File: src/rtl/adder_pkg.sv
// Shared types and helpers for the pipelined add/subtract unit.
package adder_pkg;

  typedef enum logic {
    MODE_ADD = 1'b0,
    MODE_SUB = 1'b1
  } mode_e;

  function automatic int unsigned num_stages(input int unsigned width, input int unsigned chunk);
    return width / chunk;
  endfunction

endpackage

File: src/rtl/adder_chunk.sv
// Combinational W-bit slice adder with carry in and carry out.
module adder_chunk #(
  parameter int unsigned W = 8
) (
  input  logic [W-1:0] a_i,
  input  logic [W-1:0] b_i,
  input  logic         c_i,
  output logic [W-1:0] s_o,
  output logic         c_o
);

  assign {c_o, s_o} = {1'b0, a_i} + {1'b0, b_i} + (W+1)'(c_i);

endmodule

File: src/rtl/adder_pipe.sv
// Pipelined add/subtract unit: one CHUNK-bit carry slice per register stage,
// valid/ready handshake on both sides with per-stage stall propagation.
module adder_pipe
  import adder_pkg::*;
#(
  parameter int unsigned WIDTH = 32,
  parameter int unsigned CHUNK = 8
) (
  input  logic             clk,
  input  logic             rst,
  input  logic             in_valid,
  output logic             in_ready,
  input  logic [WIDTH-1:0] a,
  input  logic [WIDTH-1:0] b,
  input  logic             c_in,
  input  logic             sub,
  output logic             out_valid,
  input  logic             out_ready,
  output logic [WIDTH-1:0] sum,
  output logic             c_out,
  output logic             ovf
);

  localparam int unsigned STAGES = num_stages(WIDTH, CHUNK);

  if ((WIDTH % CHUNK) != 0 || WIDTH < CHUNK) begin : g_bad_width
    $error("adder_pipe: WIDTH (%0d) must be a non-zero multiple of CHUNK (%0d)", WIDTH, CHUNK);
  end

  logic [STAGES-1:0]            valid_q, carry_q, ld;
  logic                         rdy_q, ovf_q;
  mode_e                        mode_q [STAGES];
  logic [WIDTH-1:0]             opa_q  [STAGES];
  logic [WIDTH-1:0]             opb_q  [STAGES];
  logic [WIDTH-1:0]             res_q  [STAGES];

  logic [STAGES-1:0][WIDTH-1:0] a_in, b_in, res_in, res_d;
  logic [STAGES-1:0][CHUNK-1:0] s_w;
  logic [STAGES-1:0]            cin_w, co_w, vin_w;
  mode_e                        m_in   [STAGES];
  logic                         ovf_d;

  // Stage k may load when it is empty or its content moves on this edge;
  // the chain is resolved from the output side back to the input.
  always_comb begin
    logic go;
    go = out_ready;
    ld = '0;
    for (int unsigned i = 0; i < STAGES; i++) begin
      go = !valid_q[STAGES-1-i] || go;
      ld[STAGES-1-i] = go;
    end
  end

  assign in_ready = rdy_q && ld[0];

  always_comb begin
    a_in     = '0;
    b_in     = '0;
    res_in   = '0;
    cin_w    = '0;
    vin_w    = '0;
    a_in[0]  = a;
    b_in[0]  = sub ? ~b : b;
    cin_w[0] = sub ? ~c_in : c_in;
    vin_w[0] = in_valid && in_ready;
    m_in[0]  = sub ? MODE_SUB : MODE_ADD;
    for (int unsigned k = 1; k < STAGES; k++) begin
      a_in[k]   = opa_q[k-1];
      b_in[k]   = opb_q[k-1];
      res_in[k] = res_q[k-1];
      cin_w[k]  = carry_q[k-1];
      vin_w[k]  = valid_q[k-1];
      m_in[k]   = mode_q[k-1];
    end
  end

  for (genvar k = 0; k < STAGES; k++) begin : g_stage
    adder_chunk #(.W(CHUNK)) u_chunk (
      .a_i (a_in[k][k*CHUNK +: CHUNK]),
      .b_i (b_in[k][k*CHUNK +: CHUNK]),
      .c_i (cin_w[k]),
      .s_o (s_w[k]),
      .c_o (co_w[k])
    );
  end

  always_comb begin
    res_d = res_in;
    for (int unsigned k = 0; k < STAGES; k++) begin
      res_d[k][k*CHUNK +: CHUNK] = s_w[k];
    end
    ovf_d = (a_in[STAGES-1][WIDTH-1] == b_in[STAGES-1][WIDTH-1]) &&
            (res_d[STAGES-1][WIDTH-1] != a_in[STAGES-1][WIDTH-1]);
  end

  always_ff @(posedge clk or posedge rst) begin
    if (rst) begin
      rdy_q   <= 1'b0;
      valid_q <= '0;
      carry_q <= '0;
      ovf_q   <= 1'b0;
      for (int unsigned k = 0; k < STAGES; k++) begin
        opa_q[k]  <= '0;
        opb_q[k]  <= '0;
        res_q[k]  <= '0;
        mode_q[k] <= MODE_ADD;
      end
    end else begin
      rdy_q <= 1'b1;
      for (int unsigned k = 0; k < STAGES; k++) begin
        if (ld[k]) begin
          valid_q[k] <= vin_w[k];
          if (vin_w[k]) begin
            opa_q[k]   <= a_in[k];
            opb_q[k]   <= b_in[k];
            res_q[k]   <= res_d[k];
            carry_q[k] <= co_w[k];
            mode_q[k]  <= m_in[k];
          end
        end
      end
      if (ld[STAGES-1] && vin_w[STAGES-1]) begin
        ovf_q <= ovf_d;
      end
    end
  end

  // The raw carry of the last slice is inverted into a borrow for subtract.
  assign out_valid = valid_q[STAGES-1];
  assign sum       = res_q[STAGES-1];
  assign c_out     = (mode_q[STAGES-1] == MODE_SUB) ? ~carry_q[STAGES-1] : carry_q[STAGES-1];
  assign ovf       = ovf_q;

endmodule
File: config.mk
export PLATFORM = asap7
export DESIGN_NAME = adder_pipe
export DESIGN_NICKNAME = d
export VERILOG_FILES = /design/src/rtl/adder_pkg.sv /design/src/rtl/adder_chunk.sv /design/src/rtl/adder_pipe.sv
export SDC_FILE = /design/constraint.sdc
export NUM_CORES = 1
export LEC_CHECK = 0
export BUFFER_PORTS_ARGS = -buffer_cell BUFx4_ASAP7_75t_R
export CORE_UTILIZATION = 54
export CORNER = TC
export DETAILED_ROUTE_END_ITERATION = 8
export PLACE_DENSITY = 0.76
export SYNTH_ARGS = -nofsm -noshare
export SYNTH_HDL_FRONTEND = slang
export SYNTH_SLANG_ARGS = --single-unit
File: constraint.sdc
# times in ps, capacitances in fF
create_clock -name clk -period 545 [get_ports clk]
set_input_delay 54.5 -clock clk [delete_from_list [all_inputs] [get_ports clk]]
set_output_delay 54.5 -clock clk [all_outputs]
set_load 3 [all_outputs]
# [Word level (Yosys, flattened, before mapping)]
# Cells that the tools add are included.
[totals] regBits=286 output_inout_bits=36 elab_cells=57
[op_classes] addsub=8 n_eq_ne=2 mux=4 n_bitwise=3 reduce_logical=16
[ops] cell="8-bit by 8-bit adder with 9-bit output" count=4
[ops] cell="9-bit by 1-bit adder with 9-bit output" count=4
[ops] cell="32-bit 2-to-1 mux" count=1
[ops] cell="32-bit NOT" count=1
[ops] cell="2-bit AND reduction" count=4
[ops] cell="1-bit logical AND" count=4
[ops] cell="1-bit zero test" count=4
[ops] cell="1-bit logical OR" count=4
[ops] cell="1-bit 2-to-1 mux" count=3
[ops] cell="1-bit NOT" count=2
[ops] cell="1-bit equality test" count=1
[ops] cell="1-bit inequality test" count=1

# [Depth between registers and ports, before layout]
# Gate-level depths: netlist of run 1.
[logic_depth] ltp_word=8 depth_mapped=12

# [Modules after synthesis]
# From an unflattened synthesis of run 1, not the netlist that was laid out.
[unflattened] cells_unflattened=996 hier_area_um2=151.749
[by_module_without_submodules] mod="adder_pipe" instances=1 cells_each=818 area_per_inst_um2=129.835
[by_module_without_submodules] mod="adder_chunk at g_stage[1].u_chunk ..." instances=3 cells_each=46 area_per_inst_um2=5.628
[by_module_without_submodules] mod="adder_chunk at g_stage[0].u_chunk" instances=1 cells_each=40 area_per_inst_um2=5.030

# [Worst setup path before layout of run 1]
# OpenSTA, ideal clock, no wires.
[synth_timing] kind="input to register" from="in sub" to="reg res_q (netlist bit res_d[38])" arrival_time_ps=462.6 slack_ps=55.3 cell_stages=12 path_buffers=4 cell_sequence="BUFx3 -> BUFx2 -> BUFx2 -> BUFx2 -> XNOR2x2 -> FAx1 -> FAx1 -> NOR2x1 -> MAJx2 -> OA33x2 -> OA211x2 -> AOI221x1"
[synth_between] elab_chain_cells=3 word_cells_on_any_way=4 cone_classes="add/sub: 2; mux: 2"
[synth_rtl] item="from (decl)" line="adder_pipe.sv:16" source="input logic sub,"
[synth_rtl] item="32-bit 2-to-1 mux" line="adder_pipe.sv:64" source="b_in[0] = sub ? ~b : b;"
[synth_rtl] item="8-bit by 8-bit adder with 9-bit output" line="adder_chunk.sv:12" source="assign {c_o, s_o} = {1'b0, a_i} + {1'b0, b_i} + (W+1)'(c_i);"
[synth_rtl] item="9-bit by 1-bit adder with 9-bit output *" line="adder_chunk.sv:12"
[synth_rtl] item="to (signal, indexed assignment)" line="adder_pipe.sv:117" source="res_q[k] <= res_d[k];"
[synth_rtl] item="to (decl)" line="adder_pipe.sv:35" source="logic [WIDTH-1:0] res_q [STAGES];"
# Mark *: on every way between the ends. The rest lies on a longest branch, timed or not.
# A chain may end at the register's enable or synchronous reset.

# [Worst setup path after layout of run 1]
[layout_timing] from="reg valid_q[2]" to="reg opb_q (netlist bit b_in[42])"
[layout_between] elab_chain_cells=7
[layout_rtl] item="from (decl)" line="adder_pipe.sv:30" source="logic [STAGES-1:0] valid_q, carry_q, ld;"
[layout_rtl] item="from (signal, indexed assignment)" line="adder_pipe.sv:113" source="valid_q[k] <= vin_w[k];"
[layout_rtl] item="1-bit zero test *" line="adder_pipe.sv:50" source="go = !valid_q[STAGES-1-i] || go;"
[layout_rtl] item="1-bit logical OR * (3 in a row)" line="adder_pipe.sv:50"
[layout_rtl] item="1-bit logical AND" line="adder_pipe.sv:55" source="assign in_ready = rdy_q && ld[0];"
[layout_rtl] item="1-bit logical AND" line="adder_pipe.sv:66" source="vin_w[0] = in_valid && in_ready;"
[layout_rtl] item="2-bit AND reduction (no line) *"
[layout_rtl] item="to (signal, indexed assignment)" line="adder_pipe.sv:116" source="opb_q[k] <= b_in[k];"
[layout_rtl] item="to (decl)" line="adder_pipe.sv:34" source="logic [WIDTH-1:0] opb_q [STAGES];"
# Marked as above.

==> reports/results.md, run 1 <==
## Run status
• finished, final reports clean — run status

## Route
• 0 — DRC Markers
• 6.506 — vias per cell
• 2229 um — routed wire length
• 4 — length of the first detailed-routing pass in iterations
• 276 — DRC marker count from the first detailed-route iteration
• 0 — final antenna-violating net count
• 8783 — vias after detailed routing
• 1.651 um — WL per Instance

## Floorplan
• 265.9 um^2 — area of the core region
• 18.49 um — floorplan die height
• 342.0 um^2 — die outline area
• 106 — io pins
• 60 — Row Count
• 18.49 um — Die Width
• 55.23% — initial core utilization

## STA
• 0 ps — setup_tns
• 158.5 ps — smallest setup slack after layout
• 0 — final-report hold violation count
• 6.843 ps — final setup skew
• 386.5 ps — Tmin final
• 6.318% — max-slew headroom at the worst pin
• 70.91% — final worst-path cycle share
• false — unrepaired setup endpoints after global routing
• 2587 MHz — upper clock frequency limit
• 0 — Max Transition Viols Final
• 0 — number of endpoints failing setup at the final stage
• 299.8 ps — actual slew at the worst max-slew pin

## Critical path
• register — kind of capture point of the worst setup path
• 56 — critical-path maximum fanout
• reg2reg — category of the critical setup timing path
• 454 ps — Arrival @ worst endpoint
• 5 — Reg2Reg Depth
• 159 ps — flop-to-flop setup slack
• 86 ps — stage delay of the slowest cell on the critical path
• valid_q[2] — launch point of the worst reg-to-reg path
• b_in[42] — capture instance of the worst register-to-register path
• OR5x1 > AND2x4 > NAND2x2 > BUFx6f > OA21x2 — CP cell instances
• 612 ps — critical path required time
• DFFASRHQNx1_ASAP7_75t_R — cell with the largest stage delay on the worst path
• register — Startpoint Class

## Final layout
• 40.33% — ratio of cells with drive above 1 in the final layout
• 1296 — final-stage net count
• 18.56% — synthesis-to-layout area growth
• 1394 — fill count
• 0 — diode count
• 174.1 um^2 — finished layout cell area

## Clock tree
• 190 — clock sink count
• 0 — Post-CTS Repair Setup Buffers
• 2 — maximum root-to-sink buffer count
• 86 ps — clock latency at the later pin of the worst-skew pair
• built — CTS tree
• 18 ps — clock slew at reported path FFs
• BUFx4_ASAP7_75t_R — root cell of the clock tree
• 4 — number of levels the H-tree was split into
• 17 — number of buffers created by CTS

## Logic synthesis
• 917 — Gate Count Post-Synth
• DFFASRHQNx1_ASAP7_75t_R — predominant post-synthesis flop cell
• 100.0% — share of synthesized flip-flops with an asynchronous set or reset
• 1 — number of warnings printed during yosys synthesis
• 190 — FF+latch count, synth
• 0.1602 um^2 — Mapped Avg Cell Area
• 39 — Distinct cells, synth
• 146.9 um^2 — Synth Cell Area
• 49.04% — register area share after synthesis

## Power and ir drop
• 8579 nW/um^2 — total power divided by cell area
• 4.232 mV — Peak supply drop
• 0.1227 uW — P_leak

## Global route
• 7884 — number of global-route vias before repair
• 102 — pin count of the biggest net entering global routing
• 3811 um — wire length of the first global-routing pass
• 8.289% — GRT Resource Usage Total
• 0 — overflow left after global routing

## Place
• 166.3 um^2 — standard cell area after detailed placement
• 0.5468 — gp weighted congestion
• 1635 um — half-perimeter wire length of the detailed placement result
• 105 — number of buffer cells added on primary ports
• 111.3 ps — worst setup timing slack at the placement stage

## Flow run
• 0 — number of violations of the max-capacitance limit

## Worst hold path
• in2async — Hold Path Class

[worst max path at each step]
stage	from	depth (start not counted)	to
after global routing	valid_q[2]	5	a_in[51]
after floorplan	sub	12	res_d[38]
after detailed placement	sub	9	res_d[38]
after global placement	sub	9	res_d[38]
final	valid_q[2]	5	b_in[42]
after CTS	valid_q[2]	5	b_in[48]
[cell usage after synthesis, drive strengths merged, types with 17 or more instances]
library cell  number  share of area [%]
OA211             21                1.7
MAJ               23                2.1
AOI21             75                6.0
AND2              59                3.6
AO21              17                1.0
NAND2            106                6.4
XNOR2             28                3.1
OA21             108                7.5
OR2               19                1.1
XOR2              47                5.1
DFFASRHQN        190                 49
INV               71                2.1
AND3              39                2.3
BUF               52                3.0
[per-layer routing]
metal	share of wire [%]	vias up	wire, um	track usage [%]
M1	-	3420	-	-
M2	43	4910	949	21.89
M3	46	397	1032	14.74
M4	8.6	56	191	2.566
M5	2.5	0	55	2.156
M6	0	0	0	0
M7	0	-	0	0
[timing repair]
| item | CTS | global route |
|---|---|---|
| gates resized for setup | 0 | 0 |
| hold buffers | 25 | 2 |
| hold endpoints to repair | 25 | 4 |
[final cells by class]
class | instances | area (um^2) | share of cell area (%)
clock inverter | 14 | 2.377 | 1.365
timing repair buffer | 143 | 13.82 | 7.937
tap | 120 | 3.499 | 2.009
tie | 191 | 8.354 | 4.797
sequential | 190 | 72.03 | 41.36
multi-input combinational | 603 | 67.35 | 38.67
clock buffer | 18 | 3.543 | 2.034
inverter | 71 | 3.178 | 1.825
[where the power goes]
part	internal (uW)	switching (uW)	leakage, uW
registers	566	97.8	0.0367
logic	289	222	0.0788
clock network	151	167	0.00721
[metrics by stage]
stage	util, %	std cells	total power, uW	hold WS (ps)
floorplan	-	1107	1076	51.08
global placement	62.52	1291	1180	57.48
detailed placement	62.52	1291	1187	57.88
CTS	65.43	1348	1503	0.5873
global route	65.48	1350	1547	7.570
finish	65.48	1350	1494	2.685
[flip-flops by register name (all words and copies together) (netlist names)]
signal and count:
b_in 48, mode_q 1, res_d 48, sum 32, rdy_q 1, carry_q 4, a_in 48, ovf 1
m_in 3, valid_q 4
[cells in the final DEF (no fill, tap or decap), types with 4 or more instances in the layout]
master / count
XNOR2x2_ASAP7_75t_R: 28
DFFASRHQNx1_ASAP7_75t_R: 190
AND3x1_ASAP7_75t_R: 39
NAND2x1_ASAP7_75t_R: 105
BUFx10_ASAP7_75t_R: 17
BUFx2_ASAP7_75t_R: 27
FAx1_ASAP7_75t_R: 9
XOR2x2_ASAP7_75t_R: 47
OA211x2_ASAP7_75t_R: 21
AND2x2_ASAP7_75t_R: 58
BUFx3_ASAP7_75t_R: 9
BUFx4_ASAP7_75t_R: 106
AOI21x1_ASAP7_75t_R: 75
OA21x2_ASAP7_75t_R: 108
NOR2x1_ASAP7_75t_R: 8
AO21x1_ASAP7_75t_R: 17
OA22x2_ASAP7_75t_R: 7
INVx1_ASAP7_75t_R: 69
OR2x2_ASAP7_75t_R: 19
AO221x1_ASAP7_75t_R: 5
MAJx2_ASAP7_75t_R: 23
TIEHIx1_ASAP7_75t_R: 191
OR3x1_ASAP7_75t_R: 8
INVx5_ASAP7_75t_R: 5
AOI221x1_ASAP7_75t_R: 4
[critical path, delay by kind of cell, from the launching register on]
family | cells | cell delay (ps)
and+or+nand+nor | 3 | 160
buffers and inverters | 1 | 65
DFF | 1 | 86
AOI/OAI and AO/OA | 1 | 39
[kinds of logic after synthesis]
kind of cell               after synthesis  share of synthesized area, %
AOI/OAI and AO/OA                      252                         19.60
xor gates and xnor gates                75                         8.189
adders and majority gates               32                         3.306
buffers and inverters                  123                         5.082
DFF                                    190                         49.04
other                                    1                       0.02978
and+or+nand+nor                        244                         14.75
Power figures use the tool's default switching activity.
==> run 2, diff against run 1 <==
--- a/config.mk
+++ b/config.mk
@@ -6,10 +6,10 @@
 export NUM_CORES = 1
 export LEC_CHECK = 0
 export BUFFER_PORTS_ARGS = -buffer_cell BUFx4_ASAP7_75t_R
-export CORE_UTILIZATION = 54
+export CORE_UTILIZATION = 60
 export CORNER = TC
 export DETAILED_ROUTE_END_ITERATION = 8
-export PLACE_DENSITY = 0.76
+export PLACE_DENSITY = 0.8
 export SYNTH_ARGS = -nofsm -noshare
 export SYNTH_HDL_FRONTEND = slang
 export SYNTH_SLANG_ARGS = --single-unit
==> constraint.sdc (replaced) <==
# times in ps, capacitances in fF
create_clock -name clk -period 400 [get_ports clk]
set_input_delay 40 -clock clk [delete_from_list [all_inputs] [get_ports clk]]
set_output_delay 40 -clock clk [all_outputs]
set_load 3 [all_outputs]
==> reports/results.md, run 2 (synthesis results as in run 1) <==
## Critical path
• register — Startpoint Class
• MAJx2_ASAP7_75t_R — cell seen most often among critical-path stages
• 69 ps — stage delay of the slowest cell on the critical path
• DFFASRHQNx1_ASAP7_75t_R — cell with the largest stage delay on the worst path
• 465 ps — critical path required time
• reg2reg — category of the critical setup timing path
• carry_q[1] — Critical path origin
• 3 — critical-path maximum fanout
• 428 ps — Arrival @ worst endpoint
• carry_q[1] — launch point of the worst reg-to-reg path
• register — kind of capture point of the worst setup path
• INVx1 > FAx1 > INVx1 > FAx1 > MAJx2 > MAJx2 > MAJx2 > MAJx2 > XNOR2x2 > OA21x2 — CP cell instances

## Route
• 1.686 um — WL per Instance
• 225 um — Detail Route M4 WL
• 2316 um — routed wire length
• 3 — length of the first detailed-routing pass in iterations
• 939 um — Routed M2 length
• 9005 — vias after detailed routing
• 1097 um — length of routed M3 wiring
• 6.554 — vias per cell
• 0 — final antenna-violating net count
• 0 — DRC Markers
• 282 — DRC marker count from the first detailed-route iteration

## Final layout
• TIEHIx1_ASAP7_75t_R — leading cell type in the layout, fill and taps excluded
• 175.6 um^2 — finished layout cell area
• 19.57% — synthesis-to-layout area growth
• 0 — diode count
• 41.75% — ratio of cells with drive above 1 in the final layout
• TIEHIx1_ASAP7_75t_R, DFFASRHQNx1_ASAP7_75t_R, OA21x2_ASAP7_75t_R, BUFx4_ASAP7_75t_R, NAND2x1_ASAP7_75t_R — highest-count cells in the layout ignoring fill and taps
• 1327 — final-stage net count

## STA
• false — unrepaired setup endpoints after global routing
• 2752 MHz — upper clock frequency limit
• 4.849 ps — final hold slack
• 48.92% — max-slew headroom at the worst pin
• 0 ps — setup_tns
• 36.59 ps — smallest setup slack after layout
• 363.4 ps — Tmin final
• 0 — Max Transition Viols Final
• 90.85% — final worst-path cycle share
• 0 — final-report hold violation count
• 0 — number of endpoints failing setup at the final stage
• 6.912 ps — final setup skew
• 163.4 ps — actual slew at the worst max-slew pin

## Place
• 0.5479 — gp weighted congestion
• 105 — number of buffer cells added on primary ports
• 166.8 um^2 — standard cell area after detailed placement
• 39.74 ps — worst setup timing slack at the placement stage
• 1715 um — half-perimeter wire length of the detailed placement result

## Floorplan
• 240.2 um^2 — area of the core region
• 17.65 um — Die Width
• 311.4 um^2 — die outline area
• 61.15% — initial core utilization
• 106 — io pins
• 57 — Row Count
• 17.65 um — floorplan die height

## Flow run
• 0 — number of violations of the max-capacitance limit

## Power and ir drop
• 0.1251 uW — P_leak
• 5.483 mV — Peak supply drop
• 11570 nW/um^2 — total power divided by cell area

## Clock tree
• 4 — number of levels the H-tree was split into
• 17 — number of buffers created by CTS
• built — CTS tree
• 2 — maximum root-to-sink buffer count
• 19 ps — clock slew at reported path FFs
• BUFx4_ASAP7_75t_R — root cell of the clock tree
• 86 ps — clock latency at the later pin of the worst-skew pair
• 190 — clock sink count
• 0 — post-cts gate resize count

## Global route
• 8226 — number of global-route vias before repair
• 3912 um — wire length of the first global-routing pass
• 0 — overflow left after global routing
• 9.549% — GRT Resource Usage Total
• 60 — pin count of the biggest net entering global routing

## Run status
• finished, final reports clean — run status

## Worst hold path
• b[11] — beginning of the worst hold path
• in2reg — Hold Path Class

[run 2: timing repair]
action                                 4_1_cts  5_1_grt
setup buffers                                0        0
endpoints found under the hold margin       81        7
hold buffers                                45        7
[run 2: layout make-up]
class                           count  area, um^2
Sequential cell                   190       72.03
Multi-Input combinational cell    603       67.35
Fill cell                        1212       64.56
Timing Repair Buffer              174       16.34
Tie cell                          191       8.354
Clock buffer                       20       3.820
Tap cell                          114       3.324
Inverter                           71       3.178
Clock inverter                     11       1.225
[run 2: per-stage QoR]
stage          total power, uW  instances  util (%)
4_1_cts                   2038       1367     72.91
3_3_place_gp              1609       1291     69.44
2_1_floorplan             1468       1107         -
5_1_grt                   2099       1374     73.12
3_5_place_dp              1621       1291     69.44
6_report                  2031       1374     73.12
[run 2: critical path, delay by kind of cell (launching register included)]
family / cells / cell delay [ps]
adders and majority gates: 6 / 181
DFF: 1 / 69
buffers and inverters: 2 / 41
xor gates and xnor gates: 1 / 30
AOI/OAI and AO/OA: 1 / 20
[run 2: power breakdown]
| group | switching (uW) | internal (uW) | total (uW) | leakage [uW] |
|---|---|---|---|---|
| combinational | 307 | 398 | 705 | 0.0816 |
| sequential | 136 | 772 | 908 | 0.0367 |
| clock | 207 | 210 | 418 | 0.00686 |
| total | 651 | 1380 | 2030 | 0.125 |
[run 2: metal layers]
metal  global-route usage (%)  part of all wire [%]  vias up
M1                          -                     -     3483
M3                      17.63                    47      432
M7                          0                     0        -
M5                      2.161                   2.3        0
M6                          0                     0        0
M2                      24.81                    41     5041
M4                      2.980                   9.7       49
[run 2: worst paths after layout]
kind,endpoint,slack [ps],depth (start not counted)
max,res_d[118],37,10
min,b_in[43],5,3
max reg2reg,res_d[118],37,10
min reg2reg,a_in[89],57,1
max in group asynchronous,a_in[92],262,5
min in group asynchronous,res_d[111],14,4
==> run 3, diff against run 2 <==
--- a/config.mk
+++ b/config.mk
@@ -6,10 +6,10 @@
 export NUM_CORES = 1
 export LEC_CHECK = 0
 export BUFFER_PORTS_ARGS = -buffer_cell BUFx4_ASAP7_75t_R
-export CORE_UTILIZATION = 60
+export CORE_UTILIZATION = 54
 export CORNER = TC
 export DETAILED_ROUTE_END_ITERATION = 8
-export PLACE_DENSITY = 0.8
+export PLACE_DENSITY = 0.76
 export SYNTH_ARGS = -nofsm -noshare
 export SYNTH_HDL_FRONTEND = slang
 export SYNTH_SLANG_ARGS = --single-unit
==> constraint.sdc (replaced) <==
# times in ps, capacitances in fF
create_clock -name clk -period 300 [get_ports clk]
set_input_delay 30 -clock clk [delete_from_list [all_inputs] [get_ports clk]]
set_output_delay 30 -clock clk [all_outputs]
set_load 3 [all_outputs]
==> reports/results.md, run 3 (synthesis results as in run 1) <==
## Run status
• complete, but fails checks — run status
• setup timing — violated checks

## Critical path
• 2 — critical-path maximum fanout
• 404 ps — Arrival @ worst endpoint
• 10 — Reg2Reg Depth
• INVx2 > FAx1 > INVx1 > FAx1 > MAJx2 > MAJx2 > MAJx2 > MAJx2 > XNOR2x2 > OA21x2 — CP cell instances
• res_d[118] — capture instance of the worst register-to-register path
• adder cells — gate family responsible for the most delay along the worst path
• -39 ps — flop-to-flop setup slack
• 2 — critical path buffer and inverter count
• 66 ps — stage delay of the slowest cell on the critical path
• register — kind of capture point of the worst setup path
• register — Startpoint Class
• carry_q[1] — launch point of the worst reg-to-reg path
• DFFASRHQNx1_ASAP7_75t_R — cell with the largest stage delay on the worst path
• reg2reg — category of the critical setup timing path
• MAJx2_ASAP7_75t_R — cell seen most often among critical-path stages
• 365 ps — critical path required time

## Final layout
• 72.03 um^2 — Storage cell area
• 67.49 um^2 — combined area of the multi-input logic cells
• 0 — diode count
• TIEHIx1_ASAP7_75t_R, DFFASRHQNx1_ASAP7_75t_R, OA21x2_ASAP7_75t_R, NAND2x1_ASAP7_75t_R, BUFx4_ASAP7_75t_R — highest-count cells in the layout ignoring fill and taps
• 1436 — final-stage net count
• 1490 — final cell count without fillers
• 28.64% — synthesis-to-layout area growth
• TIEHIx1_ASAP7_75t_R — leading cell type in the layout, fill and taps excluded
• 47.15% — ratio of cells with drive above 1 in the final layout
• 1310 — fill count

## STA
• 8.086 ps — final setup skew
• 184.9 ps — actual slew at the worst max-slew pin
• 113.1% — final worst-path cycle share
• 0 — final-report hold violation count
• 339.3 ps — Tmin final
• 5.054 ps — final hold slack
• 0 — Max Transition Viols Final
• -39.27 ps — smallest setup slack after layout
• 42.20% — max-slew headroom at the worst pin
• true — unrepaired setup endpoints after global routing
• 55 — number of endpoints failing setup at the final stage
• 2948 MHz — upper clock frequency limit
• -742.1 ps — setup_tns

## Floorplan
• 18.49 um — Die Width
• 106 — io pins
• 60 — Row Count
• 342.0 um^2 — die outline area
• 18.49 um — floorplan die height
• 55.23% — initial core utilization
• 265.9 um^2 — area of the core region

## Route
• 2495 um — routed wire length
• 0 — final antenna-violating net count
• 247 — DRC marker count from the first detailed-route iteration
• 0 — DRC Markers
• 1.674 um — WL per Instance
• 9566 — vias after detailed routing
• 3 — length of the first detailed-routing pass in iterations
• 6.420 — vias per cell

## Clock tree
• 89 ps — clock latency at the later pin of the worst-skew pair
• 4 — number of levels the H-tree was split into
• BUFx4_ASAP7_75t_R — root cell of the clock tree
• 17 — number of buffers created by CTS
• 190 — clock sink count
• 2 — maximum root-to-sink buffer count
• 21 ps — clock slew at reported path FFs
• built — CTS tree

## Power and ir drop
• 10.03 mV — Peak supply drop
• 2842 uW — Pwr Total
• 0.1447 uW — P_leak
• 15040 nW/um^2 — total power divided by cell area

## Global route
• 8.889% — GRT Resource Usage Total
• 4077 um — wire length of the first global-routing pass
• 88 — pin count of the biggest net entering global routing
• 8658 — number of global-route vias before repair
• 0 — overflow left after global routing

## Place
• 105 — number of buffer cells added on primary ports
• 1353 — number of cells in the design after placement
• 1831 um — half-perimeter wire length of the detailed placement result
• 0.5323 — gp weighted congestion
• -50.06 ps — worst setup timing slack at the placement stage

## Flow run
• 0 — number of violations of the max-capacitance limit

## Worst hold path
• 4 — Worst Hold Path Cells
• a[12] — beginning of the worst hold path
• a_in[44] — Worst Hold Endpoint
• in2reg — Hold Path Class

[run 3: layer usage]
metal	vias to the layer above	global-route usage (%)	wire [um]
M3	437	16.70	1200
M2	5377	22.75	1032
M7	-	0	0
M5	0	2.321	58
M1	3700	-	-
M6	0	0	0
M4	52	2.304	204
[run 3: tightest hold or removal path: cells and delay by family]
family | cells | cell delay (ps)
buffers and inverters | 3 | 56
AOI/OAI and AO/OA | 1 | 22
[run 3: worst max path at each step]
| stage | from | endpoint | slack, ps | cells after the start |
|---|---|---|---|---|
| after floorplan | sub | res_d[38] | -98 | 12 |
| after global placement | sub | res_d[38] | -46 | 9 |
| after detailed placement | sub | res_d[38] | -50 | 9 |
| after CTS | carry_q[1] | res_d[118] | -44 | 10 |
| after global routing | carry_q[1] | res_d[118] | -49 | 10 |
| final | carry_q[1] | res_d[118] | -39 | 10 |
[run 3: power breakdown]
group	internal, uW	switching (uW)	total, uW
Combinational	609	443	1050
Sequential	1030	171	1200
Clock	287	303	591
[run 3: stage by stage]
stage	cell area, um^2	util, %
CTS	185.5	69.74
detailed placement	172.8	64.97
global placement	172.8	64.97
finish	188.9	71.05
floorplan	156.0	-
global route	188.9	71.05
[run 3: cell type report]
type | count | area share (%)
Clock inverter | 13 | 1.212
Timing Repair Buffer | 283 | 14.95
Multi-Input combinational cell | 603 | 35.72
Inverter | 71 | 1.736
Tap cell | 120 | 1.852
Clock buffer | 19 | 1.983
Sequential cell | 190 | 38.12
Tie cell | 191 | 4.422
[run 3: repair_timing]
action / CTS / global route
hold buffers: 80 / 6
setup buffers: 4 / 9
hold endpoints to repair: 86 / 6
setup endpoints to repair: 15 / 71
gates resized for setup: 10 / 36
pin swaps: 35 / 35
cloned: 0 / 7
